### config.mk
export PLATFORM = ihp-sg13g2
export DESIGN_NAME = apb_native_bridge_flat
export DESIGN_NICKNAME = d
export VERILOG_FILES = /design/src/rtl/apb_bridge_pkg.sv /design/src/rtl/apb_native_bridge_if.sv /design/src/rtl/apb_bridge_wdog.sv /design/src/rtl/apb_native_bridge.sv /design/src/flat_wrapper.sv
export SDC_FILE = /design/constraint.sdc
export NUM_CORES = 1
export LEC_CHECK = 0
export ABC_AREA = 1
export BUFFER_PORTS_ARGS = -buffer_cell sg13g2_buf_2
export CAP_MARGIN = 20
export CORE_MARGIN = 22
export CORE_UTILIZATION = 52
export CTS_CLUSTER_SIZE = 4
export DETAILED_ROUTE_END_ITERATION = 10
export PLACE_DENSITY_LB_ADDON = 0.15
export SLEW_MARGIN = 20
export SYNTH_ARGS = -nofsm -noshare
export SYNTH_HDL_FRONTEND = slang
export SYNTH_HIERARCHICAL = 1
export SYNTH_SLANG_ARGS = --single-unit
### constraint.sdc
create_clock -name pclk -period 2 [get_ports pclk]
set_clock_uncertainty 0.1 [all_clocks]
set_input_delay 0.2 -clock pclk [delete_from_list [all_inputs] [get_ports pclk]]
set_output_delay 0.2 -clock pclk [all_outputs]
set_load 0.02 [all_outputs]
### src/rtl/apb_bridge_pkg.sv
// Shared types for the native-bus to APB bridge: FSM state and arbiter grant.
package apb_bridge_pkg;

  typedef enum logic [1:0] {
    IDLE   = 2'd0,
    SETUP  = 2'd1,
    ACCESS = 2'd2,
    DONE   = 2'd3
  } apb_state_t;

  typedef enum logic {
    GRANT_WR = 1'b0,
    GRANT_RD = 1'b1
  } grant_t;

endpackage

### src/rtl/apb_native_bridge_if.sv
// Bundle of the native request/response channels and the APB3 master bus.
// modport master: the bridge view (takes native requests, drives APB).
// modport slave:  the environment view (native-bus master plus APB slave).
interface apb_native_bridge_if #(
  parameter int ADDR_W = 8,
  parameter int DATA_W = 8
);
  logic              write_req;
  logic [ADDR_W-1:0] write_addr;
  logic [DATA_W-1:0] write_data;
  logic              write_ack;
  logic              write_err;
  logic              read_req;
  logic [ADDR_W-1:0] read_addr;
  logic [DATA_W-1:0] read_data;
  logic              read_ack;
  logic              read_err;
  logic [ADDR_W-1:0] paddr;
  logic              pwrite;
  logic              psel;
  logic              penable;
  logic [DATA_W-1:0] pwdata;
  logic [DATA_W-1:0] prdata;
  logic              pready;
  logic              pslverr;

  modport master (
    input  write_req, write_addr, write_data, read_req, read_addr,
    input  prdata, pready, pslverr,
    output write_ack, write_err, read_data, read_ack, read_err,
    output paddr, pwrite, psel, penable, pwdata
  );

  modport slave (
    output write_req, write_addr, write_data, read_req, read_addr,
    output prdata, pready, pslverr,
    input  write_ack, write_err, read_data, read_ack, read_err,
    input  paddr, pwrite, psel, penable, pwdata
  );
endinterface

### src/rtl/apb_bridge_wdog.sv
// pready watchdog: counts ACCESS cycles with pready low and flags expiry on
// the wait cycle that brings the count to TIMEOUT, so the FSM leaves ACCESS
// on that same edge. Only instantiated when APB_BRIDGE_TIMEOUT_EN is defined.
module apb_bridge_wdog #(
  parameter int TIMEOUT = 16
) (
  input  logic pclk,
  input  logic presetn,
  input  logic clear,
  input  logic count_en,
  output logic expired
);
  localparam int CW = $clog2(TIMEOUT + 1);
  localparam logic [CW-1:0] LAST_WAIT = CW'(TIMEOUT - 1);

  logic [CW-1:0] count_reg;

  // Wait-cycle counter, cleared on the way into ACCESS.
  always_ff @(posedge pclk or negedge presetn) begin
    if (!presetn) begin
      count_reg <= '0;
    end else if (clear) begin
      count_reg <= '0;
    end else if (count_en) begin
      count_reg <= count_reg + CW'(1);
    end
  end

  assign expired = count_en && (count_reg == LAST_WAIT);
endmodule

### src/rtl/apb_native_bridge.sv
// Native-bus to APB3 master bridge with round-robin write/read arbitration.
// Optional pready watchdog compiled in with APB_BRIDGE_TIMEOUT_EN.
module apb_native_bridge
  import apb_bridge_pkg::*;
#(
  parameter int ADDR_W  = 8,
  parameter int DATA_W  = 8,
  parameter int TIMEOUT = 16
) (
  input logic               pclk,
  input logic               presetn,
  apb_native_bridge_if.master bus
);
  apb_state_t        state_reg, state_next;
  grant_t            last_grant_reg, grant_pick;
  logic [ADDR_W-1:0] paddr_reg;
  logic              pwrite_reg;
  logic [DATA_W-1:0] pwdata_reg;
  logic [DATA_W-1:0] read_data_reg;
  logic              err_reg;
  logic              expired;
  logic              any_req;
  logic              done;

  if (TIMEOUT < 1) begin : g_timeout_check
    $error("apb_native_bridge: TIMEOUT must be at least 1");
  end

  assign any_req = bus.write_req | bus.read_req;
  assign done    = (state_reg == DONE);

`ifdef APB_BRIDGE_TIMEOUT_EN
  apb_bridge_wdog #(.TIMEOUT(TIMEOUT)) u_wdog (
    .pclk     (pclk),
    .presetn  (presetn),
    .clear    (state_reg == SETUP),
    .count_en ((state_reg == ACCESS) && !bus.pready),
    .expired  (expired)
  );
`else
  assign expired = 1'b0;
`endif

  // Round-robin pick: a lone request wins, a tie goes to the channel not served last.
  always_comb begin
    grant_pick = GRANT_RD;
    if (bus.write_req && bus.read_req) begin
      grant_pick = (last_grant_reg == GRANT_RD) ? GRANT_WR : GRANT_RD;
    end else if (bus.write_req) begin
      grant_pick = GRANT_WR;
    end
  end

  // State register.
  always_ff @(posedge pclk or negedge presetn) begin
    if (!presetn) begin
      state_reg <= IDLE;
    end else begin
      state_reg <= state_next;
    end
  end

  // Next-state logic; pready takes priority over a simultaneous watchdog expiry.
  always_comb begin
    state_next = state_reg;
    case (state_reg)
      IDLE:    if (any_req) state_next = SETUP;
      SETUP:   state_next = ACCESS;
      ACCESS:  if (bus.pready || expired) state_next = DONE;
      DONE:    state_next = IDLE;
      default: state_next = IDLE;
    endcase
  end

  // Transfer capture in IDLE and response capture at the end of ACCESS.
  always_ff @(posedge pclk or negedge presetn) begin
    if (!presetn) begin
      last_grant_reg <= GRANT_RD;
      paddr_reg      <= '0;
      pwrite_reg     <= 1'b0;
      pwdata_reg     <= '0;
      read_data_reg  <= '0;
      err_reg        <= 1'b0;
    end else begin
      if (state_reg == IDLE && any_req) begin
        last_grant_reg <= grant_pick;
        pwrite_reg     <= (grant_pick == GRANT_WR);
        if (grant_pick == GRANT_WR) begin
          paddr_reg  <= bus.write_addr;
          pwdata_reg <= bus.write_data;
        end else begin
          paddr_reg  <= bus.read_addr;
        end
      end
      if (state_reg == ACCESS) begin
        if (bus.pready) begin
          err_reg <= bus.pslverr;
          if (!pwrite_reg) read_data_reg <= bus.prdata;
        end else if (expired) begin
          err_reg <= 1'b1;
          if (!pwrite_reg) read_data_reg <= '1;
        end
      end
    end
  end

  // Outputs decoded from the state; acks and error flags only in DONE.
  always_comb begin
    bus.psel      = (state_reg == SETUP) || (state_reg == ACCESS);
    bus.penable   = (state_reg == ACCESS);
    bus.write_ack = done && pwrite_reg;
    bus.read_ack  = done && !pwrite_reg;
    bus.write_err = done && pwrite_reg && err_reg;
    bus.read_err  = done && !pwrite_reg && err_reg;
    bus.paddr     = paddr_reg;
    bus.pwrite    = pwrite_reg;
    bus.pwdata    = pwdata_reg;
    bus.read_data = read_data_reg;
  end
endmodule

### src/flat_wrapper.sv
// flat-port wrapper written by rule: the top's interface ports become plain ports
module apb_native_bridge_flat import apb_bridge_pkg::*;
#(
  parameter int ADDR_W  = 8,
  parameter int DATA_W  = 8,
  parameter int TIMEOUT = 16
)
  (pclk, presetn, bus_write_req, bus_write_addr, bus_write_data, bus_read_req, bus_read_addr, bus_prdata, bus_pready, bus_pslverr, bus_write_ack, bus_write_err, bus_read_data, bus_read_ack, bus_read_err, bus_paddr, bus_pwrite, bus_psel, bus_penable, bus_pwdata);
  apb_native_bridge_if #(.ADDR_W(ADDR_W), .DATA_W(DATA_W)) bus_i ();
  input logic pclk;
  input logic presetn;
  input wire logic [$bits(bus_i.write_req)-1:0] bus_write_req;
  input wire logic [$bits(bus_i.write_addr)-1:0] bus_write_addr;
  input wire logic [$bits(bus_i.write_data)-1:0] bus_write_data;
  input wire logic [$bits(bus_i.read_req)-1:0] bus_read_req;
  input wire logic [$bits(bus_i.read_addr)-1:0] bus_read_addr;
  input wire logic [$bits(bus_i.prdata)-1:0] bus_prdata;
  input wire logic [$bits(bus_i.pready)-1:0] bus_pready;
  input wire logic [$bits(bus_i.pslverr)-1:0] bus_pslverr;
  output wire logic [$bits(bus_i.write_ack)-1:0] bus_write_ack;
  output wire logic [$bits(bus_i.write_err)-1:0] bus_write_err;
  output wire logic [$bits(bus_i.read_data)-1:0] bus_read_data;
  output wire logic [$bits(bus_i.read_ack)-1:0] bus_read_ack;
  output wire logic [$bits(bus_i.read_err)-1:0] bus_read_err;
  output wire logic [$bits(bus_i.paddr)-1:0] bus_paddr;
  output wire logic [$bits(bus_i.pwrite)-1:0] bus_pwrite;
  output wire logic [$bits(bus_i.psel)-1:0] bus_psel;
  output wire logic [$bits(bus_i.penable)-1:0] bus_penable;
  output wire logic [$bits(bus_i.pwdata)-1:0] bus_pwdata;
  assign bus_i.write_req = bus_write_req;
  assign bus_i.write_addr = bus_write_addr;
  assign bus_i.write_data = bus_write_data;
  assign bus_i.read_req = bus_read_req;
  assign bus_i.read_addr = bus_read_addr;
  assign bus_i.prdata = bus_prdata;
  assign bus_i.pready = bus_pready;
  assign bus_i.pslverr = bus_pslverr;
  assign bus_write_ack = bus_i.write_ack;
  assign bus_write_err = bus_i.write_err;
  assign bus_read_data = bus_i.read_data;
  assign bus_read_ack = bus_i.read_ack;
  assign bus_read_err = bus_i.read_err;
  assign bus_paddr = bus_i.paddr;
  assign bus_pwrite = bus_i.pwrite;
  assign bus_psel = bus_i.psel;
  assign bus_penable = bus_i.penable;
  assign bus_pwdata = bus_i.pwdata;
  apb_native_bridge #(.ADDR_W(ADDR_W), .DATA_W(DATA_W), .TIMEOUT(TIMEOUT)) u_core (.pclk(pclk), .presetn(presetn), .bus(bus_i));
endmodule
==> report_table.html, run 1 <==
<table>
<tr><th>Metric</th><th>Value</th></tr>
<tr><th colspan="2">Final layout</th></tr>
<tr><td>Final nets</td><td>around 290</td></tr>
<tr><td>Most used cells in the layout excluding fill and tap cells</td><td>sg13g2_buf_2 (68), sg13g2_nand2_1 (52), sg13g2_inv_1 (31)</td></tr>
<tr><td>Antenna fix cells</td><td>0</td></tr>
<tr><td>Commonest non-fill, non-tap cell in the layout</td><td>sg13g2_buf_2</td></tr>
<tr><td>Post-layout instance count excluding filler cells</td><td>between 200 and 300</td></tr>
<tr><td>Core Util, Final</td><td>roughly 70%</td></tr>
<tr><td>Area taken by flip-flops and latches</td><td>between 1000 and 1500 um^2</td></tr>
<tr><td>Fill count</td><td>between 200 and 300</td></tr>
<tr><td>Area of combinational cells with multiple inputs</td><td>slightly above 800 um^2</td></tr>
<tr><td>Share of post-route cells with drive strength above 1</td><td>about a third</td></tr>
<tr><td>Layout-stage area growth over the synthesis result</td><td>29.8%</td></tr>
<tr><th colspan="2">Critical path</th></tr>
<tr><td>Worst EP arrival</td><td>about 1.2 ns</td></tr>
<tr><td>Crit end category</td><td>flip-flop</td></tr>
<tr><td>Setup crit start kind</td><td>flip-flop</td></tr>
<tr><td>Required time of the critical path</td><td>1.99 ns</td></tr>
<tr><td>Critical path class</td><td>reg -&gt; reg</td></tr>
<tr><td>Critical Path Fanout Max</td><td>7</td></tr>
<tr><th colspan="2">Drt</th></tr>
<tr><td>1st-pass router iterations</td><td>4</td></tr>
<tr><td>Final routed wire length divided by cell count</td><td>about 22 um</td></tr>
<tr><td>Number of design-rule violations left by the first detailed-router iteration</td><td>58</td></tr>
<tr><td>Post-DRT Antenna Nets</td><td>0</td></tr>
<tr><td>Number of remaining DRC errors</td><td>0</td></tr>
<tr><td>Vias</td><td>approximately 1300</td></tr>
<tr><td>Routed WL</td><td>between 5000 and 6000 um</td></tr>
<tr><td>Vias per cell</td><td>5.01</td></tr>
<tr><th colspan="2">Logic synthesis</th></tr>
<tr><td>Post-synthesis register bit count</td><td>29</td></tr>
<tr><td>Share of Yosys cell area claimed by the top area cell type</td><td>a little under three fifths</td></tr>
<tr><td>Avg Cell Area, Syn</td><td>15.4 um^2</td></tr>
<tr><td>Synthesized net count</td><td>about 200</td></tr>
<tr><td>Cell area after synthesis</td><td>about 2500 um^2</td></tr>
<tr><td>Share of synthesized area occupied by flip-flops and latches</td><td>56.0%</td></tr>
<tr><td>Distinct cell type count after synthesis</td><td>15</td></tr>
<tr><td>Number of cells produced by synthesis</td><td>165</td></tr>
<tr><td>Area leader, netlist</td><td>sg13g2_dfrbpq_1</td></tr>
<tr><td>Leading cell types by total area after synthesis</td><td>sg13g2_dfrbpq_1 (56%), sg13g2_nand2_1 (15%), sg13g2_nand3_1 (8.9%)</td></tr>
<tr><td>Yosys warning total</td><td>4</td></tr>
<tr><th colspan="2">Timing</th></tr>
<tr><td>Number of endpoints with negative hold slack in the final report</td><td>0</td></tr>
<tr><td>Total of endpoints with negative setup slack in the final report</td><td>0</td></tr>
<tr><td>Final Max Slew Viols</td><td>0</td></tr>
<tr><td>Share of the clock period used by the worst path</td><td>62.3%</td></tr>
<tr><td>Relative max-transition margin</td><td>between 90% and 100%</td></tr>
<tr><td>Highest Clock Rate</td><td>roughly 800 MHz</td></tr>
<tr><td>Final worst path period need</td><td>1.25 ns</td></tr>
<tr><td>Number of max-fanout violations in the final report</td><td>0</td></tr>
<tr><td>Least-Margin Pin Slew</td><td>roughly 0.22 ns</td></tr>
<tr><td>Setup repair after global routing missed its margin</td><td>false</td></tr>
<tr><td>TNS Setup</td><td>0 ns</td></tr>
<tr><th colspan="2">Clocking</th></tr>
<tr><td>Max Root-Sink Buffers</td><td>2</td></tr>
<tr><td>Clock Latency Late Sink</td><td>roughly 0.21 ns</td></tr>
<tr><td>Quantity of hold-fixing buffers added after cts</td><td>0</td></tr>
<tr><td>Count of H-tree levels built during CTS</td><td>3</td></tr>
<tr><td>Post-CTS Setup Inserts</td><td>0</td></tr>
<tr><td>Post-CTS resize count</td><td>0</td></tr>
<tr><td>CTS Sinks</td><td>29</td></tr>
<tr><td>Clock-pin transition on the worst setup and hold timing paths</td><td>0.04 ns</td></tr>
<tr><td>Number of buffers inserted during clock tree synthesis</td><td>9</td></tr>
<tr><td>Buffer type at the clock tree root</td><td>sg13g2_buf_4</td></tr>
<tr><td>Clock tree from TritonCTS</td><td>built</td></tr>
<tr><th colspan="2">Power</th></tr>
<tr><td>Worst-case vdd ir drop</td><td>around 4.8 mV</td></tr>
<tr><td>PwrDens</td><td>around 700 nW/um^2</td></tr>
<tr><td>Leakage power figure</td><td>approximately 110 nW</td></tr>
<tr><th colspan="2">Floorplanning</th></tr>
<tr><td>Core ar.</td><td>4740 um^2</td></tr>
<tr><td>I/O pin total</td><td>between 60 and 70</td></tr>
<tr><td>Initial core utilization</td><td>53.6%</td></tr>
<tr><td>Row count</td><td>18</td></tr>
<tr><td>Full die area</td><td>approximately 13000 um^2</td></tr>
<tr><td>Width of the die</td><td>between 100 and 150 um</td></tr>
<tr><td>Tap cell count</td><td>0</td></tr>
<tr><td>Die H</td><td>between 100 and 150 um</td></tr>
<tr><th colspan="2">GRT</th></tr>
<tr><td>Initial antenna violation count</td><td>0</td></tr>
<tr><td>Global-route wire length before repair</td><td>~8500 um</td></tr>
<tr><td>Largest net degree at the start of global routing</td><td>9</td></tr>
<tr><td>Gr ovfl total</td><td>0</td></tr>
<tr><td>Vias in the first global route</td><td>between 1000 and 1500</td></tr>
<tr><td>Overall track demand over capacity in global routing</td><td>6.36%</td></tr>
<tr><th colspan="2">Placement</th></tr>
<tr><td>Number of cells after detailed placement</td><td>around 240</td></tr>
<tr><td>Final weighted congestion in routability-driven placement</td><td>0.577</td></tr>
<tr><td>Half-perimeter wire length of the detailed placement result</td><td>about 4700 um</td></tr>
<tr><td>Count of buffers from port buffering</td><td>just under 70</td></tr>
<tr><th colspan="2">Outcome</th></tr>
<tr><td>Outcome</td><td>complete, no violations</td></tr>
<tr><th colspan="2">Hold path</th></tr>
<tr><td>Path category of the worst min-delay check</td><td>in -&gt; reg</td></tr>
<tr><th colspan="2">Job</th></tr>
<tr><td>Max-cap violation count</td><td>0</td></tr>
</table>
[critical path, cell delays in order (launching register included)]
cell             delay, ns
sg13g2_dfrbpq_1       0.21
sg13g2_inv_1          0.07
sg13g2_nand2_1        0.07
sg13g2_nor2_2         0.14
sg13g2_buf_1          0.19
sg13g2_nand2_2        0.10
sg13g2_buf_1          0.14
sg13g2_nand2_1        0.05
sg13g2_nand2_1        0.05
[final timing paths]
check	start	depth (start not counted)	end	slack (ns)
max in group asynchronous	presetn	3	u_core/bus.paddr[4]$_DFFE_PN0P_	1.22
worst min register to register	u_core/bus.pwdata[2]$_DFFE_PN0P_	2	u_core/bus.pwdata[2]$_DFFE_PN0P_	0.19
worst min-delay path	bus_prdata[6]	3	u_core/bus.read_data[6]$_DFFE_PN0P_	0.06
worst max-delay path	u_core/state_reg[0]$_DFFE_PN0P_	8	u_core/bus.pwdata[6]$_DFFE_PN0P_	0.75
worst max register to register	u_core/state_reg[0]$_DFFE_PN0P_	8	u_core/bus.pwdata[6]$_DFFE_PN0P_	0.75
min in group asynchronous	presetn	1	u_core/bus.read_data[7]$_DFFE_PN0P_	0.11
[layout make-up]
class                           instances  share of cell area, %
Timing Repair Buffer                   82                   21.8
Multi-Input combinational cell        100                   25.1
Clock buffer                            9                   3.96
Sequential cell                        29                   43.1
Clock inverter                          3                  0.496
Inverter                               31                   5.51
[logic make-up after synthesis]
group / synth area share (%)
AO/OA/AOI/OAI: 3.93
XOR/XNOR: 1.14
buffers and inverters: 11.4
flip-flops: 56.0
AND/OR/NAND/NOR: 27.5
[metrics by stage]
stage	power (W)	worst slack [ns]	area, um^2	hold slack (ns)
2_1_floorplan	0.00173	0.940	2540	0.176
3_3_place_gp	0.00200	0.803	3150	0.174
3_5_place_dp	0.00202	0.765	3150	0.179
4_1_cts	0.00234	0.748	3290	0.0541
5_1_grt	0.00244	0.642	3290	0.0527
6_report	0.00231	0.753	3290	0.0614
[layer usage]
metal	part of all wire, %	GRT usage, %	wire [um]	vias up
Metal5	0	0	0	-
Metal4	1.3	0.153	71	0
Metal3	45	9.75	2530	20
Metal2	54	16.4	3070	546
Metal1	-	-	-	707
[where the power goes]
part / switching, W / internal, W / total (W)
registers: 0.0000938 / 0.00116 / 0.00126
clock network: 0.000139 / 0.000169 / 0.000307
logic: 0.000455 / 0.000292 / 0.000747
[cells in the mapped netlist]
| cell | count |
|---|---|
| sg13g2_nand3_1 | 25 |
| sg13g2_xor2_1 | 2 |
| sg13g2_nand2_1 | 52 |
| sg13g2_inv_2 | 1 |
| sg13g2_dfrbpq_1 | 29 |
| sg13g2_and2_1 | 2 |
| sg13g2_o21ai_1 | 11 |
| sg13g2_buf_8 | 4 |
| sg13g2_nand2_2 | 3 |
| sg13g2_inv_4 | 2 |
| sg13g2_nor2_1 | 2 |
| sg13g2_buf_4 | 1 |
| sg13g2_inv_1 | 28 |
| sg13g2_nor2_2 | 1 |
| sg13g2_nor3_1 | 2 |
(Power assumes the default switching activity.)
==> run 2, diff against run 1 <==
Settings changed: ABC_AREA 1 to 0, CORE_UTILIZATION 52 to 47.
Clock period 2 ns to 1.22 ns, I/O delays scaled along.
==> run 2 against run 1 <==
  * Sequential share of layout area shrank 4.0 points
  * Fmax grew 16%
  * Routed wire length grew 13%
  * Cell count shrank 10%
  * Synthesized cell count shrank 30%
  * Largest power group unchanged
  * Utilization grew 5.0 points
  * Sequential cell count is the same
  * First-iteration DRC count grew 74%
  * Combinational power grew 93%
  * Synthesized area shrank 4.8%
  * Via count grew 1.3%
==> report_table.html, run 2 <==
<table>
<tr><th>Metric</th><th>Value</th></tr>
<tr><th colspan="2">Outcome</th></tr>
<tr><td>Outcome</td><td>complete, no violations</td></tr>
<tr><th colspan="2">Power</th></tr>
<tr><td>Share of total power consumed by net switching</td><td>28.5% (-1.2 points)</td></tr>
<tr><td>Net Switching</td><td>0.00116 W (+69%)</td></tr>
<tr><td>Leakage power figure</td><td>110 nW (+4.3%)</td></tr>
<tr><td>Share of power burned in the clock network</td><td>12.5% (-0.8 points)</td></tr>
<tr><td>Cell Int Power</td><td>0.00291 W (+79%)</td></tr>
<tr><td>Worst-case vdd ir drop</td><td>8.58 mV (+80%)</td></tr>
<tr><td>PwrDens</td><td>1120 nW/um^2 (+60%)</td></tr>
<tr><td>Combinational power share</td><td>35.4% (+3.0 points)</td></tr>
<tr><td>Sequential fraction of design power</td><td>52.2% (-2.1 points)</td></tr>
<tr><th colspan="2">Critical path</th></tr>
<tr><td>Flop-to-flop setup slack</td><td>0.14 ns (-0.61 ns)</td></tr>
<tr><td>Worst EP arrival</td><td>1.08 ns (-0.16 ns)</td></tr>
<tr><td>Critical path class</td><td>reg -&gt; reg</td></tr>
<tr><td>R2R Path End</td><td>u_core/bus.read_data[3]$_DFFE_PN0P_</td></tr>
<tr><td>Setup crit start kind</td><td>flip-flop</td></tr>
<tr><td>Crit end category</td><td>flip-flop</td></tr>
<tr><td>Source of the worst register-to-register timing path</td><td>u_core/state_reg[1]$_DFFE_PN0P_</td></tr>
<tr><td>Required time of the critical path</td><td>1.22 ns (-0.77 ns)</td></tr>
<tr><td>Critical Path Fanout Max</td><td>8 (+1)</td></tr>
<tr><td>Number of cell instances on the worst register-to-register path</td><td>4 (-4)</td></tr>
<tr><th colspan="2">Clocking</th></tr>
<tr><td>CTS Sinks</td><td>29 (unchanged)</td></tr>
<tr><td>Max Root-Sink Buffers</td><td>2 (unchanged)</td></tr>
<tr><td>Number of buffers inserted during clock tree synthesis</td><td>9 (unchanged)</td></tr>
<tr><td>Count of H-tree levels built during CTS</td><td>3 (unchanged)</td></tr>
<tr><td>Clock tree from TritonCTS</td><td>built</td></tr>
<tr><td>Clock Latency Late Sink</td><td>0.22 ns (about the same)</td></tr>
<tr><td>Post-CTS resize count</td><td>0 (unchanged)</td></tr>
<tr><td>Clock-pin transition on the worst setup and hold timing paths</td><td>0.04 ns (about the same)</td></tr>
<tr><td>Buffer type at the clock tree root</td><td>sg13g2_buf_4</td></tr>
<tr><th colspan="2">Logic synthesis</th></tr>
<tr><td>Number of cells produced by synthesis</td><td>116 (-30%)</td></tr>
<tr><td>Share of Yosys cell area claimed by the top area cell type</td><td>58.8% (+2.8 points)</td></tr>
<tr><td>Most frequent cell after synthesis</td><td>sg13g2_dfrbpq_1</td></tr>
<tr><td>Post-synthesis register bit count</td><td>29 (unchanged)</td></tr>
<tr><td>Leading cell types by total area after synthesis</td><td>sg13g2_dfrbpq_1 (59%), sg13g2_mux2_1 (12%), sg13g2_a221oi_1 (4.8%)</td></tr>
<tr><td>Cell area after synthesis</td><td>2420 um^2 (-4.8%)</td></tr>
<tr><td>Top FF cell, synth</td><td>sg13g2_dfrbpq_1</td></tr>
<tr><td>Avg Cell Area, Syn</td><td>20.8 um^2 (+35%)</td></tr>
<tr><td>Area leader, netlist</td><td>sg13g2_dfrbpq_1</td></tr>
<tr><td>Synthesized net count</td><td>154 (-24%)</td></tr>
<tr><td>Yosys warning total</td><td>4 (unchanged)</td></tr>
<tr><td>Commonest cells in the netlist</td><td>sg13g2_dfrbpq_1 (29), sg13g2_mux2_1 (16), sg13g2_and2_1 (12), sg13g2_inv_1 (12), sg13g2_o21ai_1 (10)</td></tr>
<tr><td>Distinct cell type count after synthesis</td><td>23 (+8)</td></tr>
<tr><td>Share of synthesized area occupied by flip-flops and latches</td><td>58.8% (+2.8 points)</td></tr>
<tr><th colspan="2">Floorplanning</th></tr>
<tr><td>Width of the die</td><td>116 um (+1.6%)</td></tr>
<tr><td>Die H</td><td>116 um (+1.6%)</td></tr>
<tr><td>Full die area</td><td>13400 um^2 (+3.3%)</td></tr>
<tr><td>I/O pin total</td><td>69 (unchanged)</td></tr>
<tr><td>Initial core utilization</td><td>49.7% (-3.9 points)</td></tr>
<tr><td>Core ar.</td><td>4870 um^2 (+2.8%)</td></tr>
<tr><td>Row count</td><td>18 (unchanged)</td></tr>
<tr><td>Tap cell count</td><td>0 (unchanged)</td></tr>
<tr><th colspan="2">Drt</th></tr>
<tr><td>Routed WL</td><td>6390 um (+13%)</td></tr>
<tr><td>Final routed wire length divided by cell count</td><td>28.0 um (+26%)</td></tr>
<tr><td>Vias</td><td>1290 (+1.3%)</td></tr>
<tr><td>Post-DRT Antenna Nets</td><td>0 (unchanged)</td></tr>
<tr><td>Vias per cell</td><td>5.66 (+13%)</td></tr>
<tr><td>1st-pass router iterations</td><td>4 (unchanged)</td></tr>
<tr><td>Number of remaining DRC errors</td><td>0 (unchanged)</td></tr>
<tr><td>Number of design-rule violations left by the first detailed-router iteration</td><td>101 (+74%)</td></tr>
<tr><th colspan="2">GRT</th></tr>
<tr><td>Gr ovfl total</td><td>0 (unchanged)</td></tr>
<tr><td>Largest net degree at the start of global routing</td><td>9 (unchanged)</td></tr>
<tr><td>Vias in the first global route</td><td>1307 (-2.6%)</td></tr>
<tr><td>Initial antenna violation count</td><td>0 (unchanged)</td></tr>
<tr><td>Overall track demand over capacity in global routing</td><td>6.68% (+0.32 points)</td></tr>
<tr><td>Global-route wire length before repair</td><td>9420 um (+10%)</td></tr>
<tr><th colspan="2">Timing</th></tr>
<tr><td>Number of max-fanout violations in the final report</td><td>0 (unchanged)</td></tr>
<tr><td>Setup repair after global routing missed its margin</td><td>false</td></tr>
<tr><td>Final Max Slew Viols</td><td>0 (unchanged)</td></tr>
<tr><td>Total of endpoints with negative setup slack in the final report</td><td>0 (unchanged)</td></tr>
<tr><td>Least-Margin Pin Slew</td><td>0.232 ns (+0.0130 ns)</td></tr>
<tr><td>Number of endpoints with negative hold slack in the final report</td><td>0 (unchanged)</td></tr>
<tr><td>Final worst path period need</td><td>1.08 ns (-0.171 ns)</td></tr>
<tr><td>Highest Clock Rate</td><td>930 MHz (+16%)</td></tr>
<tr><td>TNS Setup</td><td>0 ns (unchanged)</td></tr>
<tr><td>Share of the clock period used by the worst path</td><td>88.2% (+26 points)</td></tr>
<tr><td>Relative max-transition margin</td><td>90.8% (-0.52 points)</td></tr>
<tr><th colspan="2">Placement</th></tr>
<tr><td>Placed inst area</td><td>3050 um^2 (-3.1%)</td></tr>
<tr><td>Half-perimeter wire length of the detailed placement result</td><td>4700 um (+0.54%)</td></tr>
<tr><td>Final weighted congestion in routability-driven placement</td><td>0.539 (-6.6%)</td></tr>
<tr><td>Count of buffers from port buffering</td><td>68 (unchanged)</td></tr>
<tr><th colspan="2">Job</th></tr>
<tr><td>Max-cap violation count</td><td>0 (unchanged)</td></tr>
<tr><th colspan="2">Final layout</th></tr>
<tr><td>Antenna fix cells</td><td>0 (unchanged)</td></tr>
<tr><td>Share of post-route cells with drive strength above 1</td><td>36.0% (+2.9 points)</td></tr>
<tr><td>Fill count</td><td>204 (-22%)</td></tr>
<tr><td>Most used cells in the layout excluding fill and tap cells</td><td>sg13g2_buf_2 (68), sg13g2_dfrbpq_1 (29), sg13g2_dlygate4sd3_1 (25)</td></tr>
<tr><td>Post-route cell area</td><td>3630 um^2 (+10%)</td></tr>
<tr><td>Commonest non-fill, non-tap cell in the layout</td><td>sg13g2_buf_2</td></tr>
<tr><td>Layout-stage area growth over the synthesis result</td><td>50.2%</td></tr>
<tr><td>Final nets</td><td>265 (-8.9%)</td></tr>
<tr><th colspan="2">Hold path</th></tr>
<tr><td>Path category of the worst min-delay check</td><td>in -&gt; async</td></tr>
</table>
==> run 2: timing repair <==
| action | in CTS | in global routing |
|---|---|---|
| hold buffers | 24 | 1 |
| setup buffers | 0 | 1 |
| endpoints found under the hold margin | 24 | 1 |
| setup endpoints to repair | 0 | 7 |
==> run 2: layout make-up <==
| type | instances | area [um^2] | area share, % |
|---|---|---|---|
| timing repair buffer | 106 | 1140 | 31.3 |
| clock buffer | 9 | 131 | 3.60 |
| inverter | 12 | 65.3 | 1.80 |
| clock inverter | 3 | 16.3 | 0.450 |
| multi-input combinational | 69 | 862 | 23.7 |
| sequential | 29 | 1420 | 39.1 |
==> run 2: worst max-delay path: stages, from the launching register on <==
cell and delay [ns]:
sg13g2_dfrbpq_1 0.26, sg13g2_nand3b_1 0.22, sg13g2_nor2_2 0.11, sg13g2_buf_8 0.10, sg13g2_mux2_1 0.16
==> run 2: worst max-delay path by stage <==
stage,start,endpoint,slack [ns],depth (start not counted)
after floorplan,u_core/state_reg[1]$_DFFE_PN0P_,u_core/bus.read_data[0]$_DFFE_PN0P_,0.21,4
after global placement,u_core/state_reg[1]$_DFFE_PN0P_,u_core/bus.read_data[7]$_DFFE_PN0P_,0.15,3
after detailed placement,u_core/state_reg[1]$_DFFE_PN0P_,u_core/bus.read_data[3]$_DFFE_PN0P_,0.06,3
after CTS,u_core/state_reg[1]$_DFFE_PN0P_,u_core/bus.read_data[3]$_DFFE_PN0P_,0.05,3
after global routing,u_core/state_reg[1]$_DFFE_PN0P_,u_core/bus.read_data[2]$_DFFE_PN0P_,0.09,4
final,u_core/state_reg[1]$_DFFE_PN0P_,u_core/bus.read_data[3]$_DFFE_PN0P_,0.14,4
==> run 2: kinds of logic (layout without fill, tap and decap cells) <==
group	count (synthesis)	count (layout)	share of synthesized area, %
xor gates and xnor gates	2	2	1.20
buffers and inverters	18	130	5.56
DFF	29	29	58.8
and+or+nand+nor	24	24	9.46
AOI/OAI and AO/OA	26	26	12.2
muxes	17	17	12.8
==> run 2: layer usage <==
metal   part of all wire, %  up-vias  wire, um  GRT usage [%]
Metal5                    0        -         0              0
Metal4                  3.4        0       218          0.245
Metal3                   40       34      2580           9.20
Metal2                   56      599      3590           18.6
Metal1                    -      657         -              -
==> run 2: power by group through the flow <==
stage          clock network (W)  registers [W]  logic, W
2_1_floorplan                  0        0.00233  0.000627
3_3_place_gp                   0        0.00212   0.00134
3_5_place_dp                   0        0.00213   0.00137
4_1_cts                 0.000523        0.00212   0.00142
5_1_grt                 0.000570        0.00216   0.00154
6_report                0.000508        0.00212   0.00144
==> run 2: stage by stage <==
step           worst slack (ns)  util (%)  instances  total power [W]  hold WS (ns)
5_1_grt                  0.0887      74.6        228          0.00427       0.00145
6_report                  0.144      74.6        228          0.00407        0.0224
2_1_floorplan             0.210         -        116          0.00295         0.119
4_1_cts                  0.0534      73.8        226          0.00407      0.000712
3_3_place_gp              0.153      62.7        190          0.00346         0.187
3_5_place_dp             0.0643      62.7        190          0.00350         0.186
